$ cat src/rtl/vga_timing_pkg.sv
// Shared 640x480 @ 60 Hz VGA timing constants.
// Imported by the timing generator and by the downstream pattern generator,
// which takes its row/column widths from COL_W/ROW_W.
package vga_timing_pkg;

  localparam int unsigned H_ACTIVE = 640;
  localparam int unsigned H_FP     = 16;
  localparam int unsigned H_SYNC   = 96;
  localparam int unsigned H_BP     = 48;
  localparam int unsigned H_TOTAL  = H_ACTIVE + H_FP + H_SYNC + H_BP;

  localparam int unsigned V_ACTIVE = 480;
  localparam int unsigned V_FP     = 10;
  localparam int unsigned V_SYNC   = 2;
  localparam int unsigned V_BP     = 33;
  localparam int unsigned V_TOTAL  = V_ACTIVE + V_FP + V_SYNC + V_BP;

  // Sync windows, both ends inclusive.
  localparam int unsigned H_SYNC_START = H_ACTIVE + H_FP;
  localparam int unsigned H_SYNC_END   = H_SYNC_START + H_SYNC - 1;
  localparam int unsigned V_SYNC_START = V_ACTIVE + V_FP;
  localparam int unsigned V_SYNC_END   = V_SYNC_START + V_SYNC - 1;

  localparam int unsigned COL_W = 10;
  localparam int unsigned ROW_W = 9;

endpackage

$ cat src/rtl/vga_timing_gen_mod_counter.sv
// mod_counter: modulus-N up counter with enable.
// Ports:
//   clk_i   system clock
//   rst_ni  synchronous active-low reset (to 0)
//   en_i    count enable
//   cnt_o   current count, 0..N-1
//   wrap_o  high while the count sits at N-1 (the next enabled edge wraps)
module mod_counter #(
  parameter int unsigned N = 800,
  parameter int unsigned W = 10
) (
  input  logic         clk_i,
  input  logic         rst_ni,
  input  logic         en_i,
  output logic [W-1:0] cnt_o,
  output logic         wrap_o
);

  localparam logic [W-1:0] LAST = W'(N - 1);

  logic [W-1:0] cnt_d, cnt_q;

  // Carry is a pure decode of the count so a cascaded stage can qualify it
  // with its own enable.
  assign wrap_o = (cnt_q == LAST);
  assign cnt_o  = cnt_q;

  always_comb begin
    cnt_d = cnt_q;
    if (en_i) begin
      cnt_d = wrap_o ? '0 : cnt_q + W'(1);
    end
  end

  always_ff @(posedge clk_i) begin
    if (!rst_ni) begin
      cnt_q <= '0;
    end else begin
      cnt_q <= cnt_d;
    end
  end

endmodule

$ cat src/rtl/vga_timing_gen.sv
// vga_timing_gen: VGA raster timing generator.
// Two cascaded mod_counters hold the next position to present; every output
// is a register loaded from the decode of that position on enabled edges, so
// all outputs describe the same pixel and none depends combinationally on
// an input.
// Ports:
//   clk_i          system clock
//   rst_ni         synchronous active-low reset
//   en_i           pixel tick
//   column_o       pixel column, 0 outside the visible area
//   row_o          line index, 0 outside the visible area
//   active_o       visible-area flag
//   hsync_o        horizontal sync, active-low
//   vsync_o        vertical sync, active-low
//   frame_start_o  one-clk strobe when (0,0) is presented
module vga_timing_gen
  import vga_timing_pkg::*;
#(
  parameter int unsigned H_ACTIVE = vga_timing_pkg::H_ACTIVE,
  parameter int unsigned H_FP     = vga_timing_pkg::H_FP,
  parameter int unsigned H_SYNC   = vga_timing_pkg::H_SYNC,
  parameter int unsigned H_BP     = vga_timing_pkg::H_BP,
  parameter int unsigned V_ACTIVE = vga_timing_pkg::V_ACTIVE,
  parameter int unsigned V_FP     = vga_timing_pkg::V_FP,
  parameter int unsigned V_SYNC   = vga_timing_pkg::V_SYNC,
  parameter int unsigned V_BP     = vga_timing_pkg::V_BP
) (
  input  logic             clk_i,
  input  logic             rst_ni,
  input  logic             en_i,
  output logic [COL_W-1:0] column_o,
  output logic [ROW_W-1:0] row_o,
  output logic             active_o,
  output logic             hsync_o,
  output logic             vsync_o,
  output logic             frame_start_o
);

  localparam int unsigned CNT_W = 10;
  localparam int unsigned H_TOT = H_ACTIVE + H_FP + H_SYNC + H_BP;
  localparam int unsigned V_TOT = V_ACTIVE + V_FP + V_SYNC + V_BP;

  localparam logic [CNT_W-1:0] H_ACT_C    = CNT_W'(H_ACTIVE);
  localparam logic [CNT_W-1:0] HS_FIRST_C = CNT_W'(H_ACTIVE + H_FP);
  localparam logic [CNT_W-1:0] HS_LAST_C  = CNT_W'(H_ACTIVE + H_FP + H_SYNC - 1);
  localparam logic [CNT_W-1:0] V_ACT_C    = CNT_W'(V_ACTIVE);
  localparam logic [CNT_W-1:0] VS_FIRST_C = CNT_W'(V_ACTIVE + V_FP);
  localparam logic [CNT_W-1:0] VS_LAST_C  = CNT_W'(V_ACTIVE + V_FP + V_SYNC - 1);

  logic [CNT_W-1:0] h_cnt, v_cnt;
  logic             h_wrap;
  logic             v_wrap_unused;

  mod_counter #(.N(H_TOT), .W(CNT_W)) u_h_cnt (
    .clk_i  (clk_i),
    .rst_ni (rst_ni),
    .en_i   (en_i),
    .cnt_o  (h_cnt),
    .wrap_o (h_wrap)
  );

  mod_counter #(.N(V_TOT), .W(CNT_W)) u_v_cnt (
    .clk_i  (clk_i),
    .rst_ni (rst_ni),
    .en_i   (en_i & h_wrap),
    .cnt_o  (v_cnt),
    .wrap_o (v_wrap_unused)
  );

  logic active_dec, hsync_dec, vsync_dec;

  always_comb begin
    active_dec = (h_cnt < H_ACT_C) && (v_cnt < V_ACT_C);
    hsync_dec  = !((h_cnt >= HS_FIRST_C) && (h_cnt <= HS_LAST_C));
    // vsync spans whole lines, so it ignores h entirely.
    vsync_dec  = !((v_cnt >= VS_FIRST_C) && (v_cnt <= VS_LAST_C));
  end

  logic [COL_W-1:0] column_d, column_q;
  logic [ROW_W-1:0] row_d, row_q;
  logic             active_d, active_q;
  logic             hsync_d, hsync_q;
  logic             vsync_d, vsync_q;
  logic             frame_start_d, frame_start_q;

  always_comb begin
    column_d      = column_q;
    row_d         = row_q;
    active_d      = active_q;
    hsync_d       = hsync_q;
    vsync_d       = vsync_q;
    // Strobe self-clears on any edge, enabled or not.
    frame_start_d = 1'b0;
    if (en_i) begin
      // Clamp position to zero in blanking instead of exposing raw counts.
      column_d      = active_dec ? h_cnt[COL_W-1:0] : '0;
      row_d         = active_dec ? v_cnt[ROW_W-1:0] : '0;
      active_d      = active_dec;
      hsync_d       = hsync_dec;
      vsync_d       = vsync_dec;
      frame_start_d = (h_cnt == '0) && (v_cnt == '0);
    end
  end

  always_ff @(posedge clk_i) begin
    if (!rst_ni) begin
      column_q      <= '0;
      row_q         <= '0;
      active_q      <= 1'b0;
      hsync_q       <= 1'b1;
      vsync_q       <= 1'b1;
      frame_start_q <= 1'b0;
    end else begin
      column_q      <= column_d;
      row_q         <= row_d;
      active_q      <= active_d;
      hsync_q       <= hsync_d;
      vsync_q       <= vsync_d;
      frame_start_q <= frame_start_d;
    end
  end

  assign column_o      = column_q;
  assign row_o         = row_q;
  assign active_o      = active_q;
  assign hsync_o       = hsync_q;
  assign vsync_o       = vsync_q;
  assign frame_start_o = frame_start_q;

endmodule

$ cat config.mk
export PLATFORM = asap7
export DESIGN_NAME = vga_timing_gen
export DESIGN_NICKNAME = d
export VERILOG_FILES = /design/src/rtl/vga_timing_pkg.sv /design/src/rtl/vga_timing_gen_mod_counter.sv /design/src/rtl/vga_timing_gen.sv
export SDC_FILE = /design/constraint.sdc
export NUM_CORES = 1
export LEC_CHECK = 0
export ABC_AREA = 1
export BUFFER_PORTS_ARGS = -buffer_cell BUFx2_ASAP7_75t_R
export CAP_MARGIN = 20
export CORE_UTILIZATION = 45
export CORNER = BC
export DETAILED_ROUTE_END_ITERATION = 8
export HOLD_SLACK_MARGIN = 2.0
export PLACE_DENSITY = 0.65
export SKIP_LAST_GASP = 1
export SYNTH_ARGS = -nofsm -noshare
export SYNTH_HDL_FRONTEND = slang
export SYNTH_SLANG_ARGS = --single-unit
$ cat constraint.sdc
# times in ps, capacitances in fF
create_clock -name clk_i -period 220 [get_ports clk_i]
set_input_delay 44 -clock clk_i [delete_from_list [all_inputs] [get_ports clk_i]]
set_output_delay 44 -clock clk_i [all_outputs]
set_load 1 [all_outputs]
* After elaboration in Yosys (flattened, before gate mapping)
Index checks and enable logic that the tools add are counted.
** Cells by class
- $add $sub $neg :: 2
- Equality and inequality tests :: 2
- Shift-type cells :: 0
- Multiply operators :: 0
- Muxes and demuxes :: 4
- $lt $le $gt $ge :: 6
- Bitwise operators :: 1
- Reductions and logical operators :: 9
- Div/mod/pow operators :: 0
** Operators by type and width (number)
- $mux 10 :: 3
- $add 10x1->10 const B :: 2
- $eq 10x10->1 const B :: 2
- $logic_not 10->1 :: 2
- $ge 10x10->1 const B :: 1
- $ge 10x9->1 const B :: 1
- $le 10x10->1 const B :: 1
- $le 10x9->1 const B :: 1
- $lt 10x10->1 const B :: 1
- $lt 10x9->1 const B :: 1
- $mux 9 :: 1
- $logic_and 1x1->1 :: 4
- $logic_not 1->1 :: 2
- $reduce_and 2->1 :: 1
- $and 1x1->1 :: 1
** Word-level totals
- RAM bits :: 0
- Latch bits :: 0
- Output and inout port bits :: 23
- Logic and storage cells :: 32
- Flip-flop bits (word level) :: 43
- Memories kept :: 0
- ROM bits :: 0

* Logic depth before layout (Yosys ltp)
Gate-level depths: netlist of run 1.
- Word-level depth :: 3
- Depth in mapped cells :: 8
- Depth with buffers taken out :: 8

* Cells and area by module
Synthesis of run 1 repeated with hierarchy kept, for this count alone.
** Second synthesis, totals
- Cell total of the unflattened synthesis :: 285
- Area total of the unflattened synthesis :: 37.310 µm²
** Modules (own cells, without submodules)
- vga_timing_gen :: seq. area each 6.707 µm², area each 20.587 µm², instances 1, cells each 152
- mod_counter at u_v_cnt :: seq. area each 2.916 µm², area each 8.529 µm², instances 1, cells each 71
- mod_counter at u_h_cnt :: seq. area each 2.916 µm², area each 8.194 µm², instances 1, cells each 62

* Least setup slack after synthesis of run 1
No wires, ideal clock.
- Path type :: reg2reg
- From :: register u_h_cnt.cnt_q[1], in the netlist u_h_cnt.cnt_o[1]
- To :: register u_v_cnt.cnt_q[6], in the netlist u_v_cnt.cnt_o[6]
- Data arrival time :: 153.0 ps
- Slack :: 51.6 ps
- Cell stages (with the launch flop) :: 9
- Required time :: 204.6 ps
- Path buffers :: 0
- Clock period less this slack :: 168.4 ps
- Cell sequence :: DFFHQNx1 NOR2x2 NAND2x2 NOR2x2 NAND2x2 INVx2 NAND2x2 OAI21x1 NOR2x2
** On the way
- Word-level cells in the longest chain between the ends :: 2
** RTL lines
- from (decl) :: line vga_timing_gen_mod_counter.sv:21 : logic [W-1:0] cnt_d, cnt_q;
- from (signal assigned) :: line vga_timing_gen_mod_counter.sv:39 : cnt_q <= cnt_d;
- $eq 10x10->1 :: line vga_timing_gen_mod_counter.sv:25 : assign wrap_o = (cnt_q == LAST);
- $and 1x1->1 :: line vga_timing_gen.sv:65 : .en_i (en_i & h_wrap),
- to (signal assigned) :: line vga_timing_gen_mod_counter.sv:39
- to (decl) :: line vga_timing_gen_mod_counter.sv:21
No other way between the ends.
A chain may end at the register's enable or synchronous reset.

* Worst setup path in the final report of run 1
- From :: register u_v_cnt.cnt_q[5], in the netlist u_v_cnt.cnt_o[5]
- To :: register column_q[4], in the netlist column_o[4]
** On the way
- Word-level cells in the longest chain between the ends :: 3
** RTL lines
- $lt 10x9->1 :: line vga_timing_gen.sv:73 : active_dec = (h_cnt < H_ACT_C) && (v_cnt < V_ACT_C);
- $logic_and 1x1->1 :: line vga_timing_gen.sv:73
- $mux 10 :: line vga_timing_gen.sv:96 : column_d = active_dec ? h_cnt[COL_W-1:0] : '0;
- to (signal assigned) :: line vga_timing_gen.sv:114 : column_q <= column_d;
- to (decl) :: line vga_timing_gen.sv:79 : logic [COL_W-1:0] column_d, column_q;
No other way between the ends.

==> summary.md, run 1 <==
| Metric | Value |
|---|---|
| PD cells | `11800 mW/mm^2` |
| Max Cap Viol | `0` |
| Crit Path Max Fanout | `9` |
| RSZ-0062 raised after global routing | `false` |
| Core box area | `79.9 um^2` |
| Die width | `11.0 um` |
| # setup viols final | `0` |
| Most common cell after layout, fill and taps aside | `INVx1` |
| Post-detail-place hpwl | `444 um` |
| Sequential-to-total area share from yosys stat | `0.344` |
| Worst Path Arrival | `223 ps` |
| Synth warn | `1` |
| Worst Path Required | `248 ps` |
| WL M2 | `255 um` |
| Vias | `2223` |
| Register-to-register setup slack | `25 ps` |
| Global-route wire length before repair | `979 um` |
| Wire per inst | `1.51 um` |
| Setup TNS | `0 ps` |
| Post-CTS Setup Inserts | `0` |
| Syn Inst Count | `288` |
| Vias/cell | `5.82` |
| Most frequent cells in the layout | `47 x INVx1, 43 x DFFHQNx1, 39 x NAND2x1, 31 x BUFx2, 27 x AOI21x1` |
| CTS tree | `built` |
| RePlAce Congestion | `0.548` |
| Total placed instance area | `40.0 um^2` |
| Synth Net Count | `291` |
| Crit path cell chain | `INVx3 > NAND2x2 > NOR2x2 > NAND2x2 > BUFx6f > NAND3x1 > AOI21x1` |
| Die height | `11.0 um` |
| IO Pins | `26` |
| Non-filler instance count after layout | `382` |
| Worst Setup Start Kind | `flip-flop` |
| Pre-CTS WS | `33.0 ps` |
| Combined area of the multi-input logic cells | `20.4 um^2` |
| Worst setup margin | `24.8 ps` |
| Total wire length | `577 um` |
| Worst-Margin Slew | `83.6 ps` |
| Final Max Slew Viols | `0` |
| Overflow after GRT | `0` |
| Register area | `12.5 um^2` |
| Reg-to-Reg Start | `u_v_cnt.cnt_o[5]` |
| Worst R2R Path Depth | `7` |
| Clk Latency, worst-skew pair | `41 ps` |
| Cell variety after synth | `28` |
| Final Cell Area | `40.5 um^2` |
| DR iter-0 viols | `57` |
| Area leader, netlist | `DFFHQNx1` |
| Final antenna-violating net count | `0` |
| Clock-pin transition on the worst setup and hold timing paths | `30 ps` |
| Rows | `33` |
| Final Hold Viols | `0` |
| Worst path most repeated cell | `NAND2x2` |
| Worst path max stage delay | `56 ps` |
| Total Power | `0.477 mW` |
| CP endpoint | `column_o[4]` |
| CP Launch Point | `u_v_cnt.cnt_o[5]` |
| Post-route DRC | `0` |
| M4 WL post-DR | `37 um` |
| CP bufs+invs | `2` |
| Primary FF master, synth | `DFFHQNx1` |
| Slowest cell on the critical path | `DFFHQNx1` |
| Max VDD drop | `3.17 mV` |
| Worst hold path type | `input port to flip-flop` |
| Cells after DPL | `375` |
| Num CTS Buffers | `5` |
| IO Port Bufs | `25` |
| Vias in the first global route | `2174` |
| Fmax | `5120 MHz` |
| CTS sink count | `43` |
| Top cells by area, synth | `DFFHQNx1 34%, NAND2x1 9.4%, NAND3x1 9.2%` |
| Status | `complete, no violations` |
| Post-synth top area share | `0.344` |
| Cts hold-fix bufs | `0` |
| Fill count | `427` |
| Tmin final | `195 ps` |
| Register bit total from synthesis | `43` |
| Final nets | `319` |
| Clock buffer depth | `2` |
| Post-CTS sizing | `0` |
| Delay-heaviest family, CP | `simple AND/OR/NAND/NOR gates` |
| Syn-to-layout area delta | `11.2%` |
| Number of diodes | `0` |
| Root Buffer Master | `BUFx2` |
| Layout cell share with drive strength beyond 1 | `0.259` |
| Mean Syn Cell Area | `0.127 um^2` |
| Largest net degree at the start of global routing | `23` |
| WL M3 | `268 um` |
| Critical Path Stages | `7` |
| Hold slack | `27.9 ps` |
| Initial core utilization | `0.457` |
| Final period utilization | `0.887` |
| Leak pwr | `25.1 nW` |
| Util after Layout | `0.508` |
| DRT Pass-1 Iters | `4` |
| Crit path kind | `flip-flop to flip-flop` |
| Crit. End Element | `flip-flop` |
| Worst clock skew | `4.44 ps` |
| CTS H-tree lvls | `2` |
| GRT Overall Usage | `0.0621` |
| Die ar. | `121 um^2` |
| Synth async-reset ratio | `0` |
| Post-Syn Area | `36.5 um^2` |
| R2r endpoint | `column_o[4]` |
| Slew Limit Headroom | `0.739` |
## cell type report
| class | count | share of cell area |
|---|---|---|
| multi-input cells | 180 | 0.502 |
| flip-flops and latches | 43 | 0.309 |
| repair buffers | 33 | 0.0680 |
| inverters | 53 | 0.0604 |
| well taps | 66 | 0.0475 |
| clock buffers | 6 | 0.0108 |
| clock inverters | 1 | 0.00180 |
## power breakdown
part / total, mW / internal, mW / switching, mW
registers: 0.299 / 0.296 / 0.00304
logic: 0.0417 / 0.0144 / 0.0273
clock network: 0.136 / 0.0393 / 0.0967
total: 0.477 / 0.350 / 0.127
## how the worst min path moves through the flow
stage                           from          endpoint  slack [ps]  cells past startpoint
global route                    en_i           vsync_o          27                      3
detailed placement  u_v_cnt.cnt_o[8]  u_v_cnt.cnt_o[8]          43                      1
floorplan           u_v_cnt.cnt_o[8]  u_v_cnt.cnt_o[8]          41                      1
global placement    u_v_cnt.cnt_o[8]  u_v_cnt.cnt_o[8]          43                      1
finish                          en_i           vsync_o          28                      3
CTS                             en_i           vsync_o          27                      3
## registers in the layout (all words and copies together), names as in the netlist
name and count:
active_o 1, column_o 10, frame_start_o 1, hsync_o 1, row_o 9, u_h_cnt.cnt_o 10
u_v_cnt.cnt_o 10, vsync_o 1
## Yosys cell counts, drive strengths merged (3+ instances only)
library cell,instances
INV,53
NAND2,47
DFFHQN,43
NOR2,28
AOI21,27
NAND3,22
AND3,14
BUF,12
OAI21,8
AND2,7
OA21,7
AO21,5
NOR3,5
AND4,3
XOR2,3
## cells by family (layout without fill, tap and decap cells)
kind of cell | Yosys count | after routing | synth area share
XOR/XNOR | 3 | 3 | 0.0132
flip-flops | 43 | 43 | 0.344
buffers and inverters | 65 | 93 | 0.0979
AND/OR/NAND/NOR | 128 | 128 | 0.394
AO/OA/AOI/OAI | 49 | 49 | 0.151
## metal layers
metal,share of wire,track usage,vias to the layer above
M7,0,0,-
M1,-,-,954
M4,0.064,0.0159,22
M5,0.026,0.0196,0
M2,0.44,0.149,1171
M3,0.46,0.119,76
M6,0,0,0
## worst reg2reg max path: cells and delay by family (launching register included)
kind                   cells  stage delay [ps]
and+or+nand+nor            4               71
DFF                        1               56
buffers and inverters      2               45
AOI/OAI and AO/OA          1               10
No activity file was read; power rests on OpenSTA's default activity.
==> run 2, diff against run 1 <==
--- a/config.mk
+++ b/config.mk
@@ -5,7 +5,7 @@
 export SDC_FILE = /design/constraint.sdc
 export NUM_CORES = 1
 export LEC_CHECK = 0
-export ABC_AREA = 1
+export ABC_AREA = 0
 export BUFFER_PORTS_ARGS = -buffer_cell BUFx2_ASAP7_75t_R
 export CAP_MARGIN = 20
 export CORE_UTILIZATION = 45
==> constraint.sdc (replaced) <==
# times in ps, capacitances in fF
create_clock -name clk_i -period 220 [get_ports clk_i]
set_input_delay 55 -clock clk_i [delete_from_list [all_inputs] [get_ports clk_i]]
set_output_delay 55 -clock clk_i [all_outputs]
set_load 1 [all_outputs]
==> summary.md, run 2 <==
| Metric | Value |
|---|---|
| Status | `complete, no violations (unchanged)` |
| CP endpoint | `u_v_cnt.cnt_o[2] (was column_o[4])` |
| Worst R2R Path Depth | `4 (was 7)` |
| Worst Setup Start Kind | `flip-flop (unchanged)` |
| Post-synth top area share | `0.392 (was 0.344)` |
| Synth Net Count | `255 (was 291)` |
| Syn Inst Count | `252 (was 288)` |
| RePlAce Congestion | `0.526 (was 0.548)` |
| Worst path max stage delay | `62 ps (was 56 ps)` |
| Slowest cell on the critical path | `DFFHQNx1 (unchanged)` |
| Core box area | `67.8 um^2 (was 79.9 um^2)` |
| Post-CTS Setup Inserts | `0 (unchanged)` |
| Final Hold Viols | `0 (unchanged)` |
| R2r endpoint | `u_v_cnt.cnt_o[2] (was column_o[4])` |
| Root Buffer Master | `BUFx2 (unchanged)` |
| Pre-CTS WS | `26.9 ps (was 33.0 ps)` |
| CTS sink count | `43 (unchanged)` |
| Post-Syn Area | `32.0 um^2 (was 36.5 um^2)` |
| Critical Path Stages | `4 (was 7)` |
| GRT Overall Usage | `0.0663 (was 0.0621)` |
| Initial core utilization | `0.472 (was 0.457)` |
| IO Port Bufs | `25 (unchanged)` |
| Final Max Slew Viols | `0 (unchanged)` |
| DR iter-0 viols | `41 (was 57)` |
| Fmax | `5170 MHz (was 5120 MHz)` |
| Final nets | `279 (was 319)` |
| Worst Path Required | `252 ps (was 248 ps)` |
| Vias | `2317 (was 2223)` |
| Post-detail-place hpwl | `426 um (was 444 um)` |
| Final period utilization | `0.880 (was 0.887)` |
| Most frequent cells in the layout | `43 x DFFHQNx1, 38 x INVx1, 32 x BUFx2, 28 x AND2x2, 19 x OAI22x1 (was 47 x INVx1, 43 x DFFHQNx1, 39 x NAND2x1, 31 x BUFx2, 27 x AOI21x1)` |
| Synth async-reset ratio | `0 (unchanged)` |
| Post-CTS sizing | `0 (unchanged)` |
| Vias/cell | `6.88 (was 5.82)` |
| Register bit total from synthesis | `43 (unchanged)` |
| Synth warn | `1 (unchanged)` |
| CTS tree | `built (unchanged)` |
| Clock-pin transition on the worst setup and hold timing paths | `28 ps (was 30 ps)` |
| Die width | `10.4 um (was 11.0 um)` |
| Clock buffer depth | `2 (unchanged)` |
| Register-to-register setup slack | `26 ps (was 25 ps)` |
| Most common cell after layout, fill and taps aside | `DFFHQNx1 (was INVx1)` |
| Crit. End Element | `flip-flop (unchanged)` |
| Wire per inst | `1.70 um (was 1.51 um)` |
| RSZ-0062 raised after global routing | `false (unchanged)` |
| Mean Syn Cell Area | `0.127 um^2 (about the same)` |
| Primary FF master, synth | `DFFHQNx1 (unchanged)` |
| Worst hold path type | `input port to flip-flop (unchanged)` |
| Worst Path Arrival | `226 ps (was 223 ps)` |
| Layout cell share with drive strength beyond 1 | `0.321 (was 0.259)` |
| Overflow after GRT | `0 (unchanged)` |
| Sequential-to-total area share from yosys stat | `0.392 (was 0.344)` |
| Crit path kind | `flip-flop to flip-flop (unchanged)` |
| Die height | `10.4 um (was 11.0 um)` |
| Max VDD drop | `3.34 mV (was 3.17 mV)` |
| Largest net degree at the start of global routing | `20 (was 23)` |
| Total placed instance area | `35.0 um^2 (was 40.0 um^2)` |
| Die ar. | `109 um^2 (was 121 um^2)` |
| Tmin final | `194 ps (was 195 ps)` |
| Crit path cell chain | `NOR2x1 > AND4x1 > AND5x1 > OA211x2 (was INVx3 > NAND2x2 > NOR2x2 > NAND2x2 > BUFx6f > NAND3x1 > AOI21x1)` |
| Cell variety after synth | `32 (was 28)` |
| Crit Path Max Fanout | `10 (was 9)` |
| WL M3 | `273 um (was 268 um)` |
| Non-filler instance count after layout | `337 (was 382)` |
| Final antenna-violating net count | `0 (unchanged)` |
| Max Cap Viol | `0 (unchanged)` |
| Delay-heaviest family, CP | `simple AND/OR/NAND/NOR gates (unchanged)` |
| Global-route wire length before repair | `944 um (was 979 um)` |
| Worst setup margin | `26.5 ps (was 24.8 ps)` |
| Hold_sp | `rst_ni (was en_i)` |
| Final Cell Area | `35.8 um^2 (was 40.5 um^2)` |
| Post-route DRC | `0 (unchanged)` |
| CTS H-tree lvls | `2 (unchanged)` |
| Reg-to-Reg Start | `u_h_cnt.cnt_o[3] (was u_v_cnt.cnt_o[5])` |
| Setup TNS | `0 ps (unchanged)` |
| Most common library cells after synthesis | `43 x DFFHQNx1, 38 x INVx1, 28 x AND2x2 (was 47 x INVx1, 43 x DFFHQNx1, 39 x NAND2x1)` |
| Cells after DPL | `329 (was 375)` |
| PD cells | `14100 mW/mm^2 (was 11800 mW/mm^2)` |
| Cts hold-fix bufs | `0 (unchanged)` |
| Number of diodes | `0 (unchanged)` |
| Num CTS Buffers | `5 (unchanged)` |
| Worst clock skew | `3.91 ps (was 4.44 ps)` |
| M4 WL post-DR | `35 um (was 37 um)` |
| # setup viols final | `0 (unchanged)` |
| IO Pins | `26 (unchanged)` |
| CP Launch Point | `u_h_cnt.cnt_o[3] (was u_v_cnt.cnt_o[5])` |
| Count leader, synth | `DFFHQNx1 (was INVx1)` |
| Worst-Margin Slew | `67.1 ps (was 83.6 ps)` |
| Syn-to-layout area delta | `11.7% (was 11.2%)` |
| Rows | `30 (was 33)` |
| Top cells by area, synth | `DFFHQNx1 39%, OAI22x1 8.7%, AND2x2 7.7% (was DFFHQNx1 34%, NAND2x1 9.4%, NAND3x1 9.2%)` |
| Slew Limit Headroom | `0.790 (was 0.739)` |
| CP bufs+invs | `0 (was 2)` |
| Clk Latency, worst-skew pair | `40 ps (was 41 ps)` |
| WL M2 | `247 um (was 255 um)` |
| Vias in the first global route | `2087 (was 2174)` |
| Total wire length | `574 um (was 577 um)` |
| Area leader, netlist | `DFFHQNx1 (unchanged)` |
| Leak pwr | `21.9 nW (was 25.1 nW)` |
| DRT Pass-1 Iters | `3 (was 4)` |
-- run 2: changes by cell type after synthesis, moves of 11 or more --
cell     before  now
OAI22x1       0   19
NAND3x1      21    4
OR4x1         0   11
BUFx2         5   18
AOI21x1      27    1
AND2x2        7   28
NAND2x1      39    6
AND5x1        0   11
-- run 2: cells by family (layout without fill, tap and decap cells) --
logic type,Yosys count,count (layout),synth area share
DFF,43,43,0.392
xor gates and xnor gates,3,3,0.0150
buffers and inverters,61,86,0.110
AOI/OAI and AO/OA,42,42,0.168
and+or+nand+nor,103,103,0.315
-- run 2: where the power goes --
| group | total (mW) | leakage [nW] | internal [mW] | switching (mW) |
|---|---|---|---|---|
| clock | 0.168 | 0.533 | 0.0731 | 0.0950 |
| sequential | 0.300 | 6.99 | 0.296 | 0.00311 |
| combinational | 0.0349 | 14.4 | 0.0130 | 0.0219 |
-- run 2: stage by stage --
stage               hold WS [ps]  utilization  total power [mW]
finish                      44.7        0.527             0.502
detailed placement          47.0        0.516             0.346
CTS                         42.7        0.527             0.505
global route                43.8        0.527             0.511
global placement            46.9        0.516             0.346
floorplan                   44.3            -             0.339
-- run 2: metal layers --
layer  global-route usage  share of wire  vias to the layer above
M5                 0.0219          0.030                        0
M3                  0.128           0.48                      119
M2                  0.155           0.43                     1269
M1                      -              -                      910
M6                      0              0                        0
M7                      0              0                        -
M4                 0.0170          0.061                       19
-- run 2: worst reg2reg max path, stage delays in order (launching register included) --
cell and delay (ps):
DFFHQNx1 62, NOR2x1 18, AND4x1 48, AND5x1 38
OA211x2 20
-- run 2: area by class of cell --
class / count / area, um^2
well taps: 60 / 1.75
clock buffers: 8 / 0.744
multi-input cells: 148 / 16.0
fillers: 379 / 32.0
inverters: 39 / 1.72
repair buffers: 39 / 3.05
flip-flops and latches: 43 / 12.5
-- run 2: worst min-delay path by stage --
stage | endpoint | slack, ps | cells past startpoint
final | u_h_cnt.cnt_o[2] | 45 | 2
after CTS | u_h_cnt.cnt_o[1] | 43 | 2
after floorplan | vsync_o | 44 | 2
after detailed placement | column_o[5] | 47 | 2
after global routing | u_h_cnt.cnt_o[2] | 44 | 2
after global placement | column_o[4] | 47 | 2
==> run 3, diff against run 2 <==
--- a/config.mk
+++ b/config.mk
@@ -8,11 +8,12 @@
 export ABC_AREA = 0
 export BUFFER_PORTS_ARGS = -buffer_cell BUFx2_ASAP7_75t_R
 export CAP_MARGIN = 20
-export CORE_UTILIZATION = 45
+export CORE_UTILIZATION = 59
 export CORNER = BC
 export DETAILED_ROUTE_END_ITERATION = 8
 export HOLD_SLACK_MARGIN = 2.0
-export PLACE_DENSITY = 0.65
+export MAX_ROUTING_LAYER = M5
+export PLACE_DENSITY = 0.81
 export SKIP_LAST_GASP = 1
 export SYNTH_ARGS = -nofsm -noshare
 export SYNTH_HDL_FRONTEND = slang
==> summary.md, run 3 (synthesis results as in run 2) <==
| Metric | Value |
|---|---|
| PD cells | `14200 mW/mm^2 (was 14100 mW/mm^2)` |
| WL M3 | `248 um (was 273 um)` |
| Post-detail-place hpwl | `405 um (was 426 um)` |
| Vias in the first global route | `2009 (was 2087)` |
| Max Cap Viol | `0 (unchanged)` |
| DR iter-0 viols | `52 (was 41)` |
| Most common cell after layout, fill and taps aside | `DFFHQNx1 (unchanged)` |
| WL M2 | `212 um (was 247 um)` |
| CTS sink count | `43 (unchanged)` |
| Max VDD drop | `5.08 mV (was 3.34 mV)` |
| Non-filler instance count after layout | `330 (was 337)` |
| Crit path kind | `flip-flop to flip-flop (unchanged)` |
| Vias | `2200 (was 2317)` |
| CTS H-tree lvls | `2 (unchanged)` |
| M4 WL post-DR | `53 um (was 35 um)` |
| Post-CTS sizing | `0 (unchanged)` |
| Final Max Slew Viols | `0 (unchanged)` |
| Number of diodes | `0 (unchanged)` |
| Worst Path Arrival | `226 ps (about the same)` |
| Setup TNS | `0 ps (unchanged)` |
| Tmin final | `193 ps (was 194 ps)` |
| Clock-pin transition on the worst setup and hold timing paths | `30 ps (was 28 ps)` |
| Root Buffer Master | `BUFx2 (unchanged)` |
| Critical Path Stages | `4 (unchanged)` |
| Die width | `9.37 um (was 10.4 um)` |
| Util after Layout | `0.698 (was 0.527)` |
| Crit. End Element | `flip-flop (unchanged)` |
| Num CTS Buffers | `5 (unchanged)` |
| Crit path cell chain | `NOR2x1 > AND4x1 > AND5x1 > OA211x2 (unchanged)` |
| RSZ-0062 raised after global routing | `false (unchanged)` |
| Worst Path Required | `252 ps (about the same)` |
| Total wire length | `531 um (was 574 um)` |
| Crit Path Max Fanout | `10 (unchanged)` |
| Worst R2R Path Depth | `4 (unchanged)` |
| Global-route wire length before repair | `901 um (was 944 um)` |
| Cts hold-fix bufs | `0 (unchanged)` |
| Clock buffer depth | `2 (unchanged)` |
| IO Port Bufs | `25 (unchanged)` |
| Hold depth | `2 (unchanged)` |
| Post-CTS Setup Inserts | `0 (unchanged)` |
| CP bufs+invs | `0 (unchanged)` |
| Fill count | `270 (was 379)` |
| Rows | `26 (was 30)` |
| Clk Latency, worst-skew pair | `40 ps (about the same)` |
| Delay-heaviest family, CP | `simple AND/OR/NAND/NOR gates (unchanged)` |
| Fmax | `5170 MHz (about the same)` |
| Initial core utilization | `0.626 (was 0.472)` |
| Die ar. | `87.7 um^2 (was 109 um^2)` |
| IO Pins | `26 (unchanged)` |
| Wire per inst | `1.61 um (was 1.70 um)` |
| Final period utilization | `0.879 (was 0.880)` |
| Die height | `9.37 um (was 10.4 um)` |
| Most frequent cells in the layout | `43 x DFFHQNx1, 38 x INVx1, 30 x BUFx2, 28 x AND2x2, 19 x OAI22x1 (was 43 x DFFHQNx1, 38 x INVx1, 32 x BUFx2, 28 x AND2x2, 19 x OAI22x1)` |
| Syn-to-layout area delta | `11.5% (was 11.7%)` |
| Final nets | `280 (was 279)` |
| CTS tree | `built (unchanged)` |
| Final antenna-violating net count | `0 (unchanged)` |
| Layout cell share with drive strength beyond 1 | `0.324 (was 0.321)` |
| Cells after DPL | `322 (was 329)` |
| Combined area of the multi-input logic cells | `16.0 um^2 (unchanged)` |
| Vias/cell | `6.67 (was 6.88)` |
| Worst hold path type | `flip-flop to flip-flop (was input port to flip-flop)` |
| Register-to-register setup slack | `27 ps (was 26 ps)` |
| Core box area | `51.2 um^2 (was 67.8 um^2)` |
| RePlAce Congestion | `0.559 (was 0.526)` |
| Final Hold Viols | `0 (unchanged)` |
| Status | `complete, no violations (unchanged)` |
| Post-route DRC | `0 (unchanged)` |
| # setup viols final | `0 (unchanged)` |
| Slowest cell on the critical path | `DFFHQNx1 (unchanged)` |
| Register area | `12.5 um^2 (unchanged)` |
| Worst path max stage delay | `63 ps (was 62 ps)` |
| Worst-Margin Slew | `71.9 ps (was 67.1 ps)` |
| Largest net degree at the start of global routing | `29 (was 20)` |
| Leak pwr | `22.4 nW (was 21.9 nW)` |
| Worst Setup Start Kind | `flip-flop (unchanged)` |
| Slew Limit Headroom | `0.775 (was 0.790)` |
| Overflow after GRT | `0 (unchanged)` |
| DRT Pass-1 Iters | `3 (unchanged)` |
| GRT Overall Usage | `0.103 (was 0.0663)` |
| Worst clock skew | `3.94 ps (was 3.91 ps)` |
run 3: changes by cell type in the layout (fill, tap and decap cells not counted):
cell    delta
BUFx2      -2
BUFx4f     +1
BUFx6f     +1
INVx3      +1
run 3: worst min-delay path, stage by stage (launching register included):
cell and delay [ps]:
DFFHQNx1 42, OAI22x1 7, AND2x2 13
run 3: cell type report:
class,instances,area share
clock buffer,7,0.0200
timing repair buffer,40,0.0894
multi-input combinational,148,0.447
tap,52,0.0425
sequential,43,0.351
inverter,39,0.0482
clock inverter,1,0.00204
run 3: final timing paths:
kind | to | from
worst max-delay path | u_v_cnt.cnt_o[2] | u_h_cnt.cnt_o[3]
worst max register to register | u_v_cnt.cnt_o[2] | u_h_cnt.cnt_o[3]
worst min register to register | column_o[8] | column_o[8]
worst min-delay path | column_o[8] | column_o[8]
run 3: routing by layer:
layer / track usage / part of all wire
M2: 0.188 / 0.40
M6: - / 0
M4: 0.0206 / 0.10
M5: 0.0303 / 0.032
M3: 0.147 / 0.47
M7: - / 0
run 3: power by group:
group          switching, mW  total (mW)  internal [mW]
Sequential           0.00338       0.300          0.296
Clock                 0.0987       0.174         0.0752
Combinational         0.0210      0.0336         0.0125
Total                  0.123       0.507          0.384
run 3: through the flow:
| step | power [mW] | cell area [um^2] | hold WS (ps) | worst slack [ps] |
|---|---|---|---|---|
| 2_1_floorplan | 0.339 | 32.0 | 44.3 | 44.3 |
| 5_1_grt | 0.517 | 35.7 | 49.2 | 21.7 |
| 3_3_place_gp | 0.345 | 34.9 | 46.8 | 31.1 |
| 4_1_cts | 0.508 | 35.7 | 48.0 | 28.7 |
| 3_5_place_dp | 0.345 | 34.9 | 47.0 | 29.6 |
| 6_report | 0.507 | 35.7 | 47.6 | 26.7 |
